File: config.mk
export PLATFORM = ihp-sg13g2
export DESIGN_NAME = fp_add_arbiter
export DESIGN_NICKNAME = d
export VERILOG_FILES = /design/src/rtl/fp_add_arbiter.sv
export SDC_FILE = /design/constraint.sdc
export NUM_CORES = 1
export LEC_CHECK = 0
export ABC_AREA = 1
export BUFFER_PORTS_ARGS = -buffer_cell sg13g2_buf_2
export CAP_MARGIN = 30
export CORE_MARGIN = 20
export CORE_UTILIZATION = 54
export DETAILED_ROUTE_END_ITERATION = 16
export PLACE_DENSITY = 0.77
export SYNTH_ARGS = -nofsm -noshare
export SYNTH_HDL_FRONTEND = slang
export SYNTH_SLANG_ARGS = --single-unit
File: constraint.sdc
create_clock -name clk -period 5.35 [get_ports clk]
set_clock_uncertainty 0.05 [all_clocks]
set_input_delay 0.535 -clock clk [delete_from_list [all_inputs] [get_ports clk]]
set_output_delay 0.535 -clock clk [all_outputs]
set_load 0.005 [all_outputs]
File: src/rtl/fp_add_arbiter.sv
// Round-robin arbiter that shares one combinational bfloat16 adder among NUM_REQ requesters,
// with an operand register in front of the adder and a result register behind it.

interface op_intf #(
  parameter int EXP_WIDTH  = 8,
  parameter int FRAC_WIDTH = 7
);
  logic                  op1_sign;
  logic [EXP_WIDTH-1:0]  op1_exp;
  logic [FRAC_WIDTH-1:0] op1_frac;
  logic                  op2_sign;
  logic [EXP_WIDTH-1:0]  op2_exp;
  logic [FRAC_WIDTH-1:0] op2_frac;
  logic                  op3_sign;
  logic [EXP_WIDTH-1:0]  op3_exp;
  logic [FRAC_WIDTH-1:0] op3_frac;

  modport adder  (input  op1_sign, op1_exp, op1_frac, op2_sign, op2_exp, op2_frac,
                  output op3_sign, op3_exp, op3_frac);
  modport client (output op1_sign, op1_exp, op1_frac, op2_sign, op2_exp, op2_frac,
                  input  op3_sign, op3_exp, op3_frac);
endinterface

// Combinational float adder: truncating, subnormals flushed to zero.
module fp_add #(
  parameter int EXP_WIDTH  = 8,
  parameter int FRAC_WIDTH = 7
) (
  op_intf.adder io
);
  localparam int E = EXP_WIDTH;
  localparam int F = FRAC_WIDTH;
  localparam int M = F + 4;  // hidden bit + fraction + three guard bits

  logic          op1_smaller;
  logic          big_sign;
  logic          small_sign;
  logic [E-1:0]  big_exp;
  logic [E-1:0]  small_exp;
  logic [F-1:0]  big_frac;
  logic [F-1:0]  small_frac;
  logic [M-1:0]  big_mant;
  logic [M-1:0]  small_mant;
  logic [M-1:0]  small_al;
  logic [E-1:0]  exp_diff;
  logic [M:0]    mag;
  logic [E+1:0]  exp_r;
  logic          is_zero;

  always_comb begin
    op1_smaller = {io.op1_exp, io.op1_frac} < {io.op2_exp, io.op2_frac};
    if (op1_smaller) begin
      big_sign   = io.op2_sign;
      big_exp    = io.op2_exp;
      big_frac   = io.op2_frac;
      small_sign = io.op1_sign;
      small_exp  = io.op1_exp;
      small_frac = io.op1_frac;
    end else begin
      big_sign   = io.op1_sign;
      big_exp    = io.op1_exp;
      big_frac   = io.op1_frac;
      small_sign = io.op2_sign;
      small_exp  = io.op2_exp;
      small_frac = io.op2_frac;
    end

    big_mant   = {|big_exp, big_frac, 3'b000};
    small_mant = {|small_exp, small_frac, 3'b000};
    exp_diff   = big_exp - small_exp;
    small_al   = (exp_diff >= E'(M)) ? '0 : (small_mant >> exp_diff);

    if (big_sign == small_sign) begin
      mag = {1'b0, big_mant} + {1'b0, small_al};
    end else begin
      mag = {1'b0, big_mant} - {1'b0, small_al};
    end
    is_zero = (mag == '0);

    exp_r = {2'b00, big_exp};
    if (mag[M]) begin
      mag   = mag >> 1;
      exp_r = exp_r + (E+2)'(1);
    end else begin
      // Cancellation: shift left until the hidden bit is back at M-1.
      for (int i = 0; i < M; i++) begin
        if (!mag[M-1] && !is_zero) begin
          mag   = mag << 1;
          exp_r = exp_r - (E+2)'(1);
        end
      end
    end

    io.op3_sign = big_sign;
    io.op3_exp  = exp_r[E-1:0];
    io.op3_frac = mag[M-2 -: F];

    if (is_zero) begin
      io.op3_sign = big_sign & small_sign;
      io.op3_exp  = '0;
      io.op3_frac = '0;
    end else if (exp_r[E+1] || exp_r == '0) begin
      io.op3_exp  = '0;
      io.op3_frac = '0;
    end else if (exp_r >= {2'b00, {E{1'b1}}}) begin
      io.op3_exp  = '1;
      io.op3_frac = '0;
    end

    if (big_exp == '1) begin
      if (small_exp == '1 && big_sign != small_sign) begin
        io.op3_sign = 1'b0;
        io.op3_exp  = '1;
        io.op3_frac = {1'b1, {(F-1){1'b0}}};
      end else begin
        io.op3_sign = big_sign;
        io.op3_exp  = big_exp;
        io.op3_frac = big_frac;
      end
    end
  end
endmodule

module fp_add_arbiter #(
  parameter int  NUM_REQ    = 4,
  parameter int  EXP_WIDTH  = 8,
  parameter int  FRAC_WIDTH = 7,
  localparam int W          = 1 + EXP_WIDTH + FRAC_WIDTH,
  localparam int ID_W       = $clog2(NUM_REQ)
) (
  input  logic                 clk,
  input  logic                 rst,
  input  logic [NUM_REQ-1:0]   req_valid,
  output logic [NUM_REQ-1:0]   req_ready,
  input  logic [NUM_REQ*W-1:0] req_op1,
  input  logic [NUM_REQ*W-1:0] req_op2,
  output logic                 rsp_valid,
  input  logic                 rsp_ready,
  output logic [W-1:0]         rsp_data,
  output logic [ID_W-1:0]      rsp_id,
  output logic                 busy
);
  logic [W-1:0]       op1_arr [NUM_REQ];
  logic [W-1:0]       op2_arr [NUM_REQ];

  logic               a_valid_reg;
  logic [W-1:0]       a_op1_reg;
  logic [W-1:0]       a_op2_reg;
  logic [ID_W-1:0]    a_id_reg;
  logic               b_valid_reg;
  logic [W-1:0]       b_data_reg;
  logic [ID_W-1:0]    b_id_reg;
  logic [ID_W-1:0]    rr_ptr_reg;
  logic [ID_W-1:0]    rr_ptr_next;

  logic               grant_found;
  logic [ID_W-1:0]    grant_id;
  logic [NUM_REQ-1:0] grant_onehot;
  logic               a_advance;
  logic               b_advance;
  logic               handshake;
  logic [W-1:0]       sum;

  generate
    for (genvar gi = 0; gi < NUM_REQ; gi++) begin : g_unpack
      assign op1_arr[gi] = req_op1[gi*W +: W];
      assign op2_arr[gi] = req_op2[gi*W +: W];
    end
  endgenerate

  // First valid requester at or after rr_ptr, searching modulo NUM_REQ.
  always_comb begin : p_grant
    int               idx;
    logic [ID_W-1:0]  idx_w;
    logic [NUM_REQ-1:0] shifted;
    grant_found = 1'b0;
    grant_id    = '0;
    idx         = 0;
    idx_w       = '0;
    shifted     = '0;
    for (int k = 0; k < NUM_REQ; k++) begin
      idx = int'(rr_ptr_reg) + k;
      if (idx >= NUM_REQ) begin
        idx = idx - NUM_REQ;
      end
      idx_w   = ID_W'(idx);
      shifted = req_valid >> idx_w;
      if (!grant_found && shifted[0]) begin
        grant_found = 1'b1;
        grant_id    = idx_w;
      end
    end
  end

  assign grant_onehot = grant_found ? (NUM_REQ'(1) << grant_id) : '0;
  assign b_advance    = !b_valid_reg || rsp_ready;
  assign a_advance    = !rst && (!a_valid_reg || b_advance);
  assign handshake    = a_advance && grant_found;
  assign req_ready    = grant_onehot & {NUM_REQ{a_advance}};
  assign rr_ptr_next  = (grant_id == ID_W'(NUM_REQ-1)) ? '0 : grant_id + ID_W'(1);

  op_intf #(.EXP_WIDTH(EXP_WIDTH), .FRAC_WIDTH(FRAC_WIDTH)) op_if ();

  assign op_if.op1_sign = a_op1_reg[W-1];
  assign op_if.op1_exp  = a_op1_reg[W-2 -: EXP_WIDTH];
  assign op_if.op1_frac = a_op1_reg[FRAC_WIDTH-1:0];
  assign op_if.op2_sign = a_op2_reg[W-1];
  assign op_if.op2_exp  = a_op2_reg[W-2 -: EXP_WIDTH];
  assign op_if.op2_frac = a_op2_reg[FRAC_WIDTH-1:0];
  assign sum            = {op_if.op3_sign, op_if.op3_exp, op_if.op3_frac};

  fp_add #(.EXP_WIDTH(EXP_WIDTH), .FRAC_WIDTH(FRAC_WIDTH)) u_fp_add (
    .io (op_if.adder)
  );

  always_ff @(posedge clk) begin
    if (rst) begin
      a_valid_reg <= 1'b0;
      b_valid_reg <= 1'b0;
      rr_ptr_reg  <= '0;
      b_data_reg  <= '0;
      b_id_reg    <= '0;
    end else begin
      if (b_advance) begin
        b_valid_reg <= a_valid_reg;
        if (a_valid_reg) begin
          b_data_reg <= sum;
          b_id_reg   <= a_id_reg;
        end
      end
      if (a_advance) begin
        a_valid_reg <= grant_found;
      end
      if (handshake) begin
        rr_ptr_reg <= rr_ptr_next;
      end
    end
  end

  // Operand registers carry no reset; a_valid_reg qualifies them.
  always_ff @(posedge clk) begin
    if (handshake) begin
      a_op1_reg <= op1_arr[grant_id];
      a_op2_reg <= op2_arr[grant_id];
      a_id_reg  <= grant_id;
    end
  end

  assign rsp_valid = b_valid_reg;
  assign rsp_data  = b_data_reg;
  assign rsp_id    = b_id_reg;
  assign busy      = a_valid_reg | b_valid_reg;
endmodule

==> results of run 1 <==
cell usage after synthesis (all sizes together):
library cell / instances
xor2: 10
nand2b: 17
nor2: 127
nor2b: 29
tiehi: 1
inv: 152
buf: 51
o21ai: 74
nor3: 21
and3: 3
a22oi: 51
mux2: 1
a221oi: 27
a21o: 13
dfrbpq: 56
and2: 25
nor4: 3
nand4: 35
nand3b: 4
and4: 1
xnor2: 37
a21oi: 99
nand3: 92
nand2: 325
what timing repair did:
| item | 4_1_cts | 5_1_grt |
|---|---|---|
| gates resized for setup | 62 | 29 |
| setup buffers | 215 | 39 |
| endpoints found under the setup margin | 15 | 16 |
| pin swaps | 70 | 39 |
worst min-delay path, stage by stage, from the launching register on:
cell	delay [ns]
dfrbpq_1	0.19
inv_1	0.04
a21oi_1	0.05
metrics by stage:
stage	setup TNS, ns	cells	worst slack (ns)
2_1_floorplan	-4.03	1309	-0.318
3_3_place_gp	-9.86	1820	-0.702
3_5_place_dp	-12.61	1820	-0.936
4_1_cts	-9.68	2049	-0.652
5_1_grt	-29.06	2059	-2.02
6_report	-22.14	2059	-1.54
layer usage:
| metal | vias to the layer above | share of wire (%) | track usage [%] |
|---|---|---|---|
| Metal5 | - | 0.091 | 0 |
| Metal4 | 6 | 11 | 2.55 |
| Metal3 | 656 | 41 | 20.6 |
| Metal2 | 5079 | 48 | 34.9 |
| Metal1 | 5769 | - | - |
cells by family after synthesis:
group	after synthesis
buffers and inverters	203
DFF	56
and+or+nand+nor	682
other	1
xor gates and xnor gates	47
AOI/OAI and AO/OA	264
muxes	1
path summary, 6_finish.rpt:
kind	endpoint	slack (ns)	cells past startpoint
worst max register to register	rsp_data[11]$_SDFFE_PP0P_	-1.54	76
worst min-delay path	rsp_id[1]$_SDFFE_PP0P_	0.26	2
worst max-delay path	rsp_data[11]$_SDFFE_PP0P_	-1.54	76
worst min register to register	rsp_id[1]$_SDFFE_PP0P_	0.26	2
layout make-up:
type | count | area, um^2 | share of cell area (%)
Timing Repair Buffer | 785 | 6160 | 30.8
Clock buffer | 16 | 263 | 1.31
Inverter | 152 | 884 | 4.41
Multi-Input combinational cell | 994 | 9560 | 47.7
Sequential cell | 56 | 2760 | 13.8
Tie cell | 56 | 406 | 2.03
==> flow_summary.toml, run 1 <==
[outcome]
status = "finished, violations left"
violations = "setup timing"

[clock_tree]
htreeDepth = 3
clk_latency_ns = 0.19
clk_path_buf_depth = 2
ctsHoldBuffers = 0
clock-sinks = 56
cts_tree = "built"
cts-root-buf = "buf_8"
cts_buffers = 9
clk_pin_slew_ns = 0.03

[die]
die_y_um = 198
core-area_um2 = 24400
initial_core_util_pct = 55.2
io_pins = 159
die_area_um2 = 39200
core.rowCount = 41
tapCellCount = 0
die_w_um = 198

[setup_path]
arrival_ns = 6.90
critPathLaunchType = "flip-flop"
crit_top_cell = "buf_1"
critPathKind = "reg2reg"
required_ns = 5.37
r2r-start = "a_op1_reg[9]$_DFFE_PP_"
cp_max_fo = 6
path_buf_inv = 38
slowest_stage = "dfrbpq_1"
crit_start = "a_op1_reg[9]$_DFFE_PP_"
critPathTopFamily = "simple AND/OR/NAND/NOR gates"
critical_path.max_stage_delay_ns = 0.20
critPathCaptureType = "flip-flop"

[yosys]
synth-simple-area-share_pct = 43.2
syn_avg_cell_area_um2 = 10.7
synth_comb_area_leader = "simple AND/OR/NAND/NOR gates"
synth_cells = 1254
synth.largest_area_cell = "dfrbpq_1"
synthMuxAreaShare_pct = 0.135
synth.area.top_cells = "dfrbpq_1 20%, nand2_1 15%, nand3_1 6.2%"
synth_compound_area_share_pct = 20.3
synth-seq-area-share_pct = 20.4
syn_area_um2 = 13500
synth_cell_types = 36
ys_ff_latch = 56
synth-xor-area-share_pct = 5.07
synth_top_area_share_pct = 20.4
yosysWarnings = 1

[final_layout]
fin_area_um2 = 20000
final_nets = 2189
syn_to_final_growth_pct = 48.7
fillers = 1105
n_antenna_cell = 0
layout-drive-gt1-share_pct = 20.3
final_common_cell = "buf_1"
postLayoutCoreUtil_pct = 82.1
mostFrequentLayoutCells = "594 x buf_1, 225 x nand2_1, 187 x buf_2"

[detailed_routing]
drt_iter0_markers = 859
drc_errors = 0
via_count = 11500
dr_wl_metal3_mm = 17.2
ant_nets = 0
routed_wl_mm = 41.6
via_per_inst = 5.59
wl_metal4_mm = 4.42
firstDrtPassIters = 5
wl_metal2_mm = 20.0
wl_per_cell_um = 20.2

[global_routing]
grt_overflow = 0
grt_usage_pct = 14.0
grt_pass1_vias = 10800
grt_pass1_wl_mm = 65.4
antenna_found_initial = 0
grt_max_degree = 9

[timing]
slew_headroom_pct = 84.6
rsz0062_at_grt = "yes"
maxSlewViolCount = 0
drv_fanout = 0
fin_ws_ns = -1.54
setup_viol = 15
worst_slew_pin_slew_ns = 0.386
period_share_pct = 129
hold_violations = 0
hold_ws_ns = 0.256
post-route-min-period_ns = 6.89
fmax_ghz = 0.145

[job]
cap_violations = 0

[min_path]
worstHoldPathType = "reg2reg"
hp-start = "a_id_reg[1]$_DFFE_PP_"

[place]
dpl_cell_area_um2 = 17700
dp_hpwl_mm = 30.2
io_buffers = 158
routabilityCongestion = 0.643
Power of run 1 is not shown: default switching activity piles up to over one toggle a cycle in this logic, so the estimate is an artifact.
==> run 2, diff against run 1 <==
Settings changed: GPL_TIMING_DRIVEN set to 0.
==> run 2 against run 1 <==
Net effect:
- the flow still finishes with violations (setup timing)
- first-iteration DRC count is 4.9% higher
- register-to-register slack better by 0.12 ns
- global-route usage is 0.98 points lower
- final cell count is 13% lower
- critical path depth is 2 higher
- sequential cell count stayed put
- via count is 7.8% lower
- core utilization is 6.1 points lower
- highest routed layer unchanged
==> flow_summary.toml, run 2 (synthesized netlist as in run 1, its figures left out) <==
[job]
cap_violations = 0

[setup_path]
slowest_stage = "dfrbpq_2"
path_buf_inv = 21
crit_top_cell = "nand2_2"
arrival_ns = 6.79
crit_start = "a_op1_reg[7]$_DFFE_PP_"
required_ns = 5.37
critPathKind = "reg2reg"
cp_max_fo = 8
critPathTopFamily = "simple AND/OR/NAND/NOR gates"
critPathLaunchType = "flip-flop"
r2r-start = "a_op1_reg[7]$_DFFE_PP_"
critPathCaptureType = "flip-flop"
critical_path.max_stage_delay_ns = 0.19

[detailed_routing]
wl_per_cell_um = 22.5
routed_wl_mm = 40.3
dr_wl_metal3_mm = 17.1
via_count = 10600
ant_nets = 0
top_layer_used = "Metal5"
drc_errors = 0
firstDrtPassIters = 5
wl_metal2_mm = 18.7
wl_metal4_mm = 4.36
drt_iter0_markers = 901
via_per_inst = 5.93

[clock_tree]
clk_path_buf_depth = 2
clk_pin_slew_ns = 0.03
htreeDepth = 3
clk_latency_ns = 0.18
clock-sinks = 56
cts_tree = "built"
ctsHoldBuffers = 0
cts-root-buf = "buf_8"
cts_buffers = 9

[die]
initial_core_util_pct = 55.2
core.rowCount = 41
die_area_um2 = 39200
die_y_um = 198
die_w_um = 198
core-area_um2 = 24400
tapCellCount = 0
io_pins = 159

[timing]
maxSlewViolCount = 0
period_share_pct = 127
finalSetupTns_ns = -20.72
worst_slew_pin_slew_ns = 0.302
post-route-min-period_ns = 6.77
drv_fanout = 0
fin_ws_ns = -1.42
slew_headroom_pct = 88.0
fmax_ghz = 0.148
hold_violations = 0
setup_viol = 15
rsz0062_at_grt = "yes"

[global_routing]
antenna_found_initial = 0
grt_max_degree = 9
grt_usage_pct = 13.0
grt_pass1_vias = 9747
grt_overflow = 0
grt_pass1_wl_mm = 60.2

[outcome]
status = "finished, violations left"
violations = "setup timing"

[final_layout]
final_common_cell = "buf_1"
mostFrequentLayoutCells = "307 x buf_1, 208 x nand2_1, 186 x buf_2"
final_nets = 1918
n_antenna_cell = 0
fillers = 1161
layout-drive-gt1-share_pct = 25.8
syn_to_final_growth_pct = 37.7

[min_path]
worstHoldPathType = "reg2reg"
hp-start = "a_id_reg[1]$_DFFE_PP_"

[place]
routabilityCongestion = 0.636
dp_hpwl_mm = 29.2
io_buffers = 157
run 2: final timing paths:
check | end | cells after the start | slack, ns
hold / removal | rsp_id[1]$_SDFFE_PP0P_ | 2 | 0.24
setup / recovery | rsp_data[9]$_SDFFE_PP0P_ | 78 | -1.42
hold reg to reg | rsp_id[1]$_SDFFE_PP0P_ | 2 | 0.24
setup reg to reg | rsp_data[9]$_SDFFE_PP0P_ | 78 | -1.42
run 2: worst register-to-register path, delay by kind of cell (launching register included):
kind            cells  stage delay (ns)
compound gates      6             0.46
flops               1             0.19
buf+inv            21             1.83
xor+xnor            4             0.46
simple gates       47             3.63
run 2: stage by stage:
step                      cells  setup slack [ns]  hold WS [ns]  utilization [%]  area (um^2)
after global placement     1466             -1.56         0.236             62.9        15300
after global routing       1788             -1.86         0.272             76.0        18500
after CTS                  1749             -1.10         0.248             73.2        17900
after floorplan            1309            -0.318         0.216                -        13900
final                      1788             -1.42         0.242             76.0        18500
after detailed placement   1509             -2.61         0.238             64.1        15700
run 2: final cells by class:
class                      instances  area (um^2)  area share (%)
tie                               56          406            2.19
inverter                         152          907            4.89
multi-input combinational        994         9640            52.0
timing repair buffer             466         4000            21.6
buffer                            48          570            3.07
sequential                        56         2760            14.9
clock buffer                      16          263            1.42
run 2: metal layers:
metal	GRT usage [%]	up-vias
Metal1	-	5226
Metal5	0	-
Metal2	31.9	4712
Metal3	20.3	652
Metal4	1.42	18
run 2: what timing repair did:
item / in CTS / in global routing
setup endpoints to repair: 15 / 16
setup buffers: 227 / 72
pin swaps: 70 / 102
gates resized for setup: 84 / 82
Power of run 2 is left out for the same reason.
==> run 3, diff against run 2 <==
Settings changed: SKIP_LAST_GASP set to 1.
==> run 3 against run 2 <==
Net effect:
- the flow still finishes with violations (setup timing)
- worst hold slack about the same
- sequential share of layout area about the same
- wire length increased by 1.5%
- global-route usage about the same
- critical path type unchanged
- critical endpoint unchanged
==> flow_summary.toml, run 3 (synthesized netlist as in run 1, its figures left out) <==
[outcome]
status = "finished, violations left"
violations = "setup timing"

[global_routing]
grt_max_degree = 9
grt_overflow = 0
grt_usage_pct = 13.0
grt_pass1_wl_mm = 60.2
antenna_found_initial = 0
grt_pass1_vias = 9757

[timing]
drv_fanout = 0
maxSlewViolCount = 0
worst_slew_pin_slew_ns = 0.335
fin_ws_ns = -1.45
setup_viol = 15
rsz0062_at_grt = "yes"
fmax_ghz = 0.147
slew_headroom_pct = 86.6
post-route-min-period_ns = 6.80
hold_violations = 0
period_share_pct = 127

[clock_tree]
clk_path_buf_depth = 2
cts_tree = "built"
clock-sinks = 56
clk_latency_ns = 0.18
htreeDepth = 3
cts_buffers = 9
cts-root-buf = "buf_8"
clk_pin_slew_ns = 0.04

[min_path]
min_to = "rsp_id[1]$_SDFFE_PP0P_"
worstHoldPathType = "reg2reg"
hold_depth = 2
hp-start = "a_id_reg[1]$_DFFE_PP_"

[die]
core.rowCount = 41
initial_core_util_pct = 55.2
die_area_um2 = 39200
tapCellCount = 0
die_w_um = 198
io_pins = 159
core-area_um2 = 24400
die_y_um = 198

[job]
cap_violations = 0

[place]
io_buffers = 157
routabilityCongestion = 0.636
placed_cells = 1509
dp_hpwl_mm = 29.2

[setup_path]
critPathCaptureType = "flip-flop"
rr_worst_depth = 84
r2r_slack_ns = -1.45
crit_top_cell = "nand2_2"
r2r-start = "a_op1_reg[7]$_DFFE_PP_"
critPathLaunchType = "flip-flop"
critPathKind = "reg2reg"
critical_path.max_stage_delay_ns = 0.20
slowest_stage = "nand4_1"
cp_max_fo = 8
required_ns = 5.37
arrival_ns = 6.82
reg2reg_to = "rsp_data[9]$_SDFFE_PP0P_"

[final_layout]
n_antenna_cell = 0
layout-drive-gt1-share_pct = 25.5
final_cells = 1803
mostFrequentLayoutCells = "324 x buf_1, 211 x nand2_1, 186 x buf_2"
final_nets = 1933
final_common_cell = "buf_1"
syn_to_final_growth_pct = 38.4

[detailed_routing]
ant_nets = 0
via_per_inst = 5.97
drc_errors = 0
firstDrtPassIters = 5
wl_per_cell_um = 22.7
drt_iter0_markers = 859
routed_wl_mm = 40.9
via_count = 10800
run 3: worst max path at each step:
stage,endpoint,slack [ns],startpoint,cells after the start
final,rsp_data[9]$_SDFFE_PP0P_,-1.45,a_op1_reg[7]$_DFFE_PP_,84
after global routing,rsp_data[9]$_SDFFE_PP0P_,-1.94,a_op2_reg[14]$_DFFE_PP_,82
after CTS,rsp_data[7]$_SDFFE_PP0P_,-1.13,a_op2_reg[9]$_DFFE_PP_,71
after detailed placement,rsp_data[7]$_SDFFE_PP0P_,-2.61,a_op2_reg[7]$_DFFE_PP_,69
after global placement,rsp_data[0]$_SDFFE_PP0P_,-1.56,a_op2_reg[14]$_DFFE_PP_,64
after floorplan,rsp_data[11]$_SDFFE_PP0P_,-0.32,a_op1_reg[14]$_DFFE_PP_,63
run 3: layer usage:
| metal | track usage (%) | routed length (um) |
|---|---|---|
| Metal2 | 31.9 | 19000 |
| Metal3 | 20.3 | 17400 |
| Metal4 | 1.43 | 4490 |
| Metal5 | 0 | 49 |
run 3: cell type report:
type / instances / area (um^2)
Buffer: 48 / 570
Clock buffer: 16 / 263
Fill cell: 1147 / 5760
Inverter: 152 / 907
Multi-Input combinational cell: 994 / 9630
Sequential cell: 56 / 2760
Tie cell: 56 / 406
Timing Repair Buffer: 481 / 4110
run 3: critical path, delay by kind of cell, from the launching register on:
kind / cells / cell delay [ns]
XOR/XNOR: 1 / 0.10
flip-flops: 1 / 0.19
AND/OR/NAND/NOR: 56 / 4.09
AO/OA/AOI/OAI: 3 / 0.19
buffers and inverters: 24 / 2.04
run 3: repair_timing:
item / in CTS / in global routing
pin swaps: 67 / 102
endpoints found under the setup margin: 15 / 16
gates cloned: 0 / 0
gates resized for setup: 74 / 91
hold buffers: 0 / 0
setup buffers: 227 / 92
run 3: stage by stage:
stage / worst slack [ns] / TNS [ns] / hold WS (ns) / area [um^2] / util, %
detailed placement: -2.61 / -38.38 / 0.238 / 15700 / 64.1
global route: -1.94 / -28.36 / 0.272 / 18600 / 76.4
finish: -1.45 / -21.15 / 0.242 / 18600 / 76.4
global placement: -1.56 / -22.70 / 0.236 / 15300 / 62.9
CTS: -1.13 / -16.48 / 0.248 / 17800 / 73.1
floorplan: -0.318 / -4.03 / 0.216 / 13900 / -
Power of run 3 is left out for the same reason.
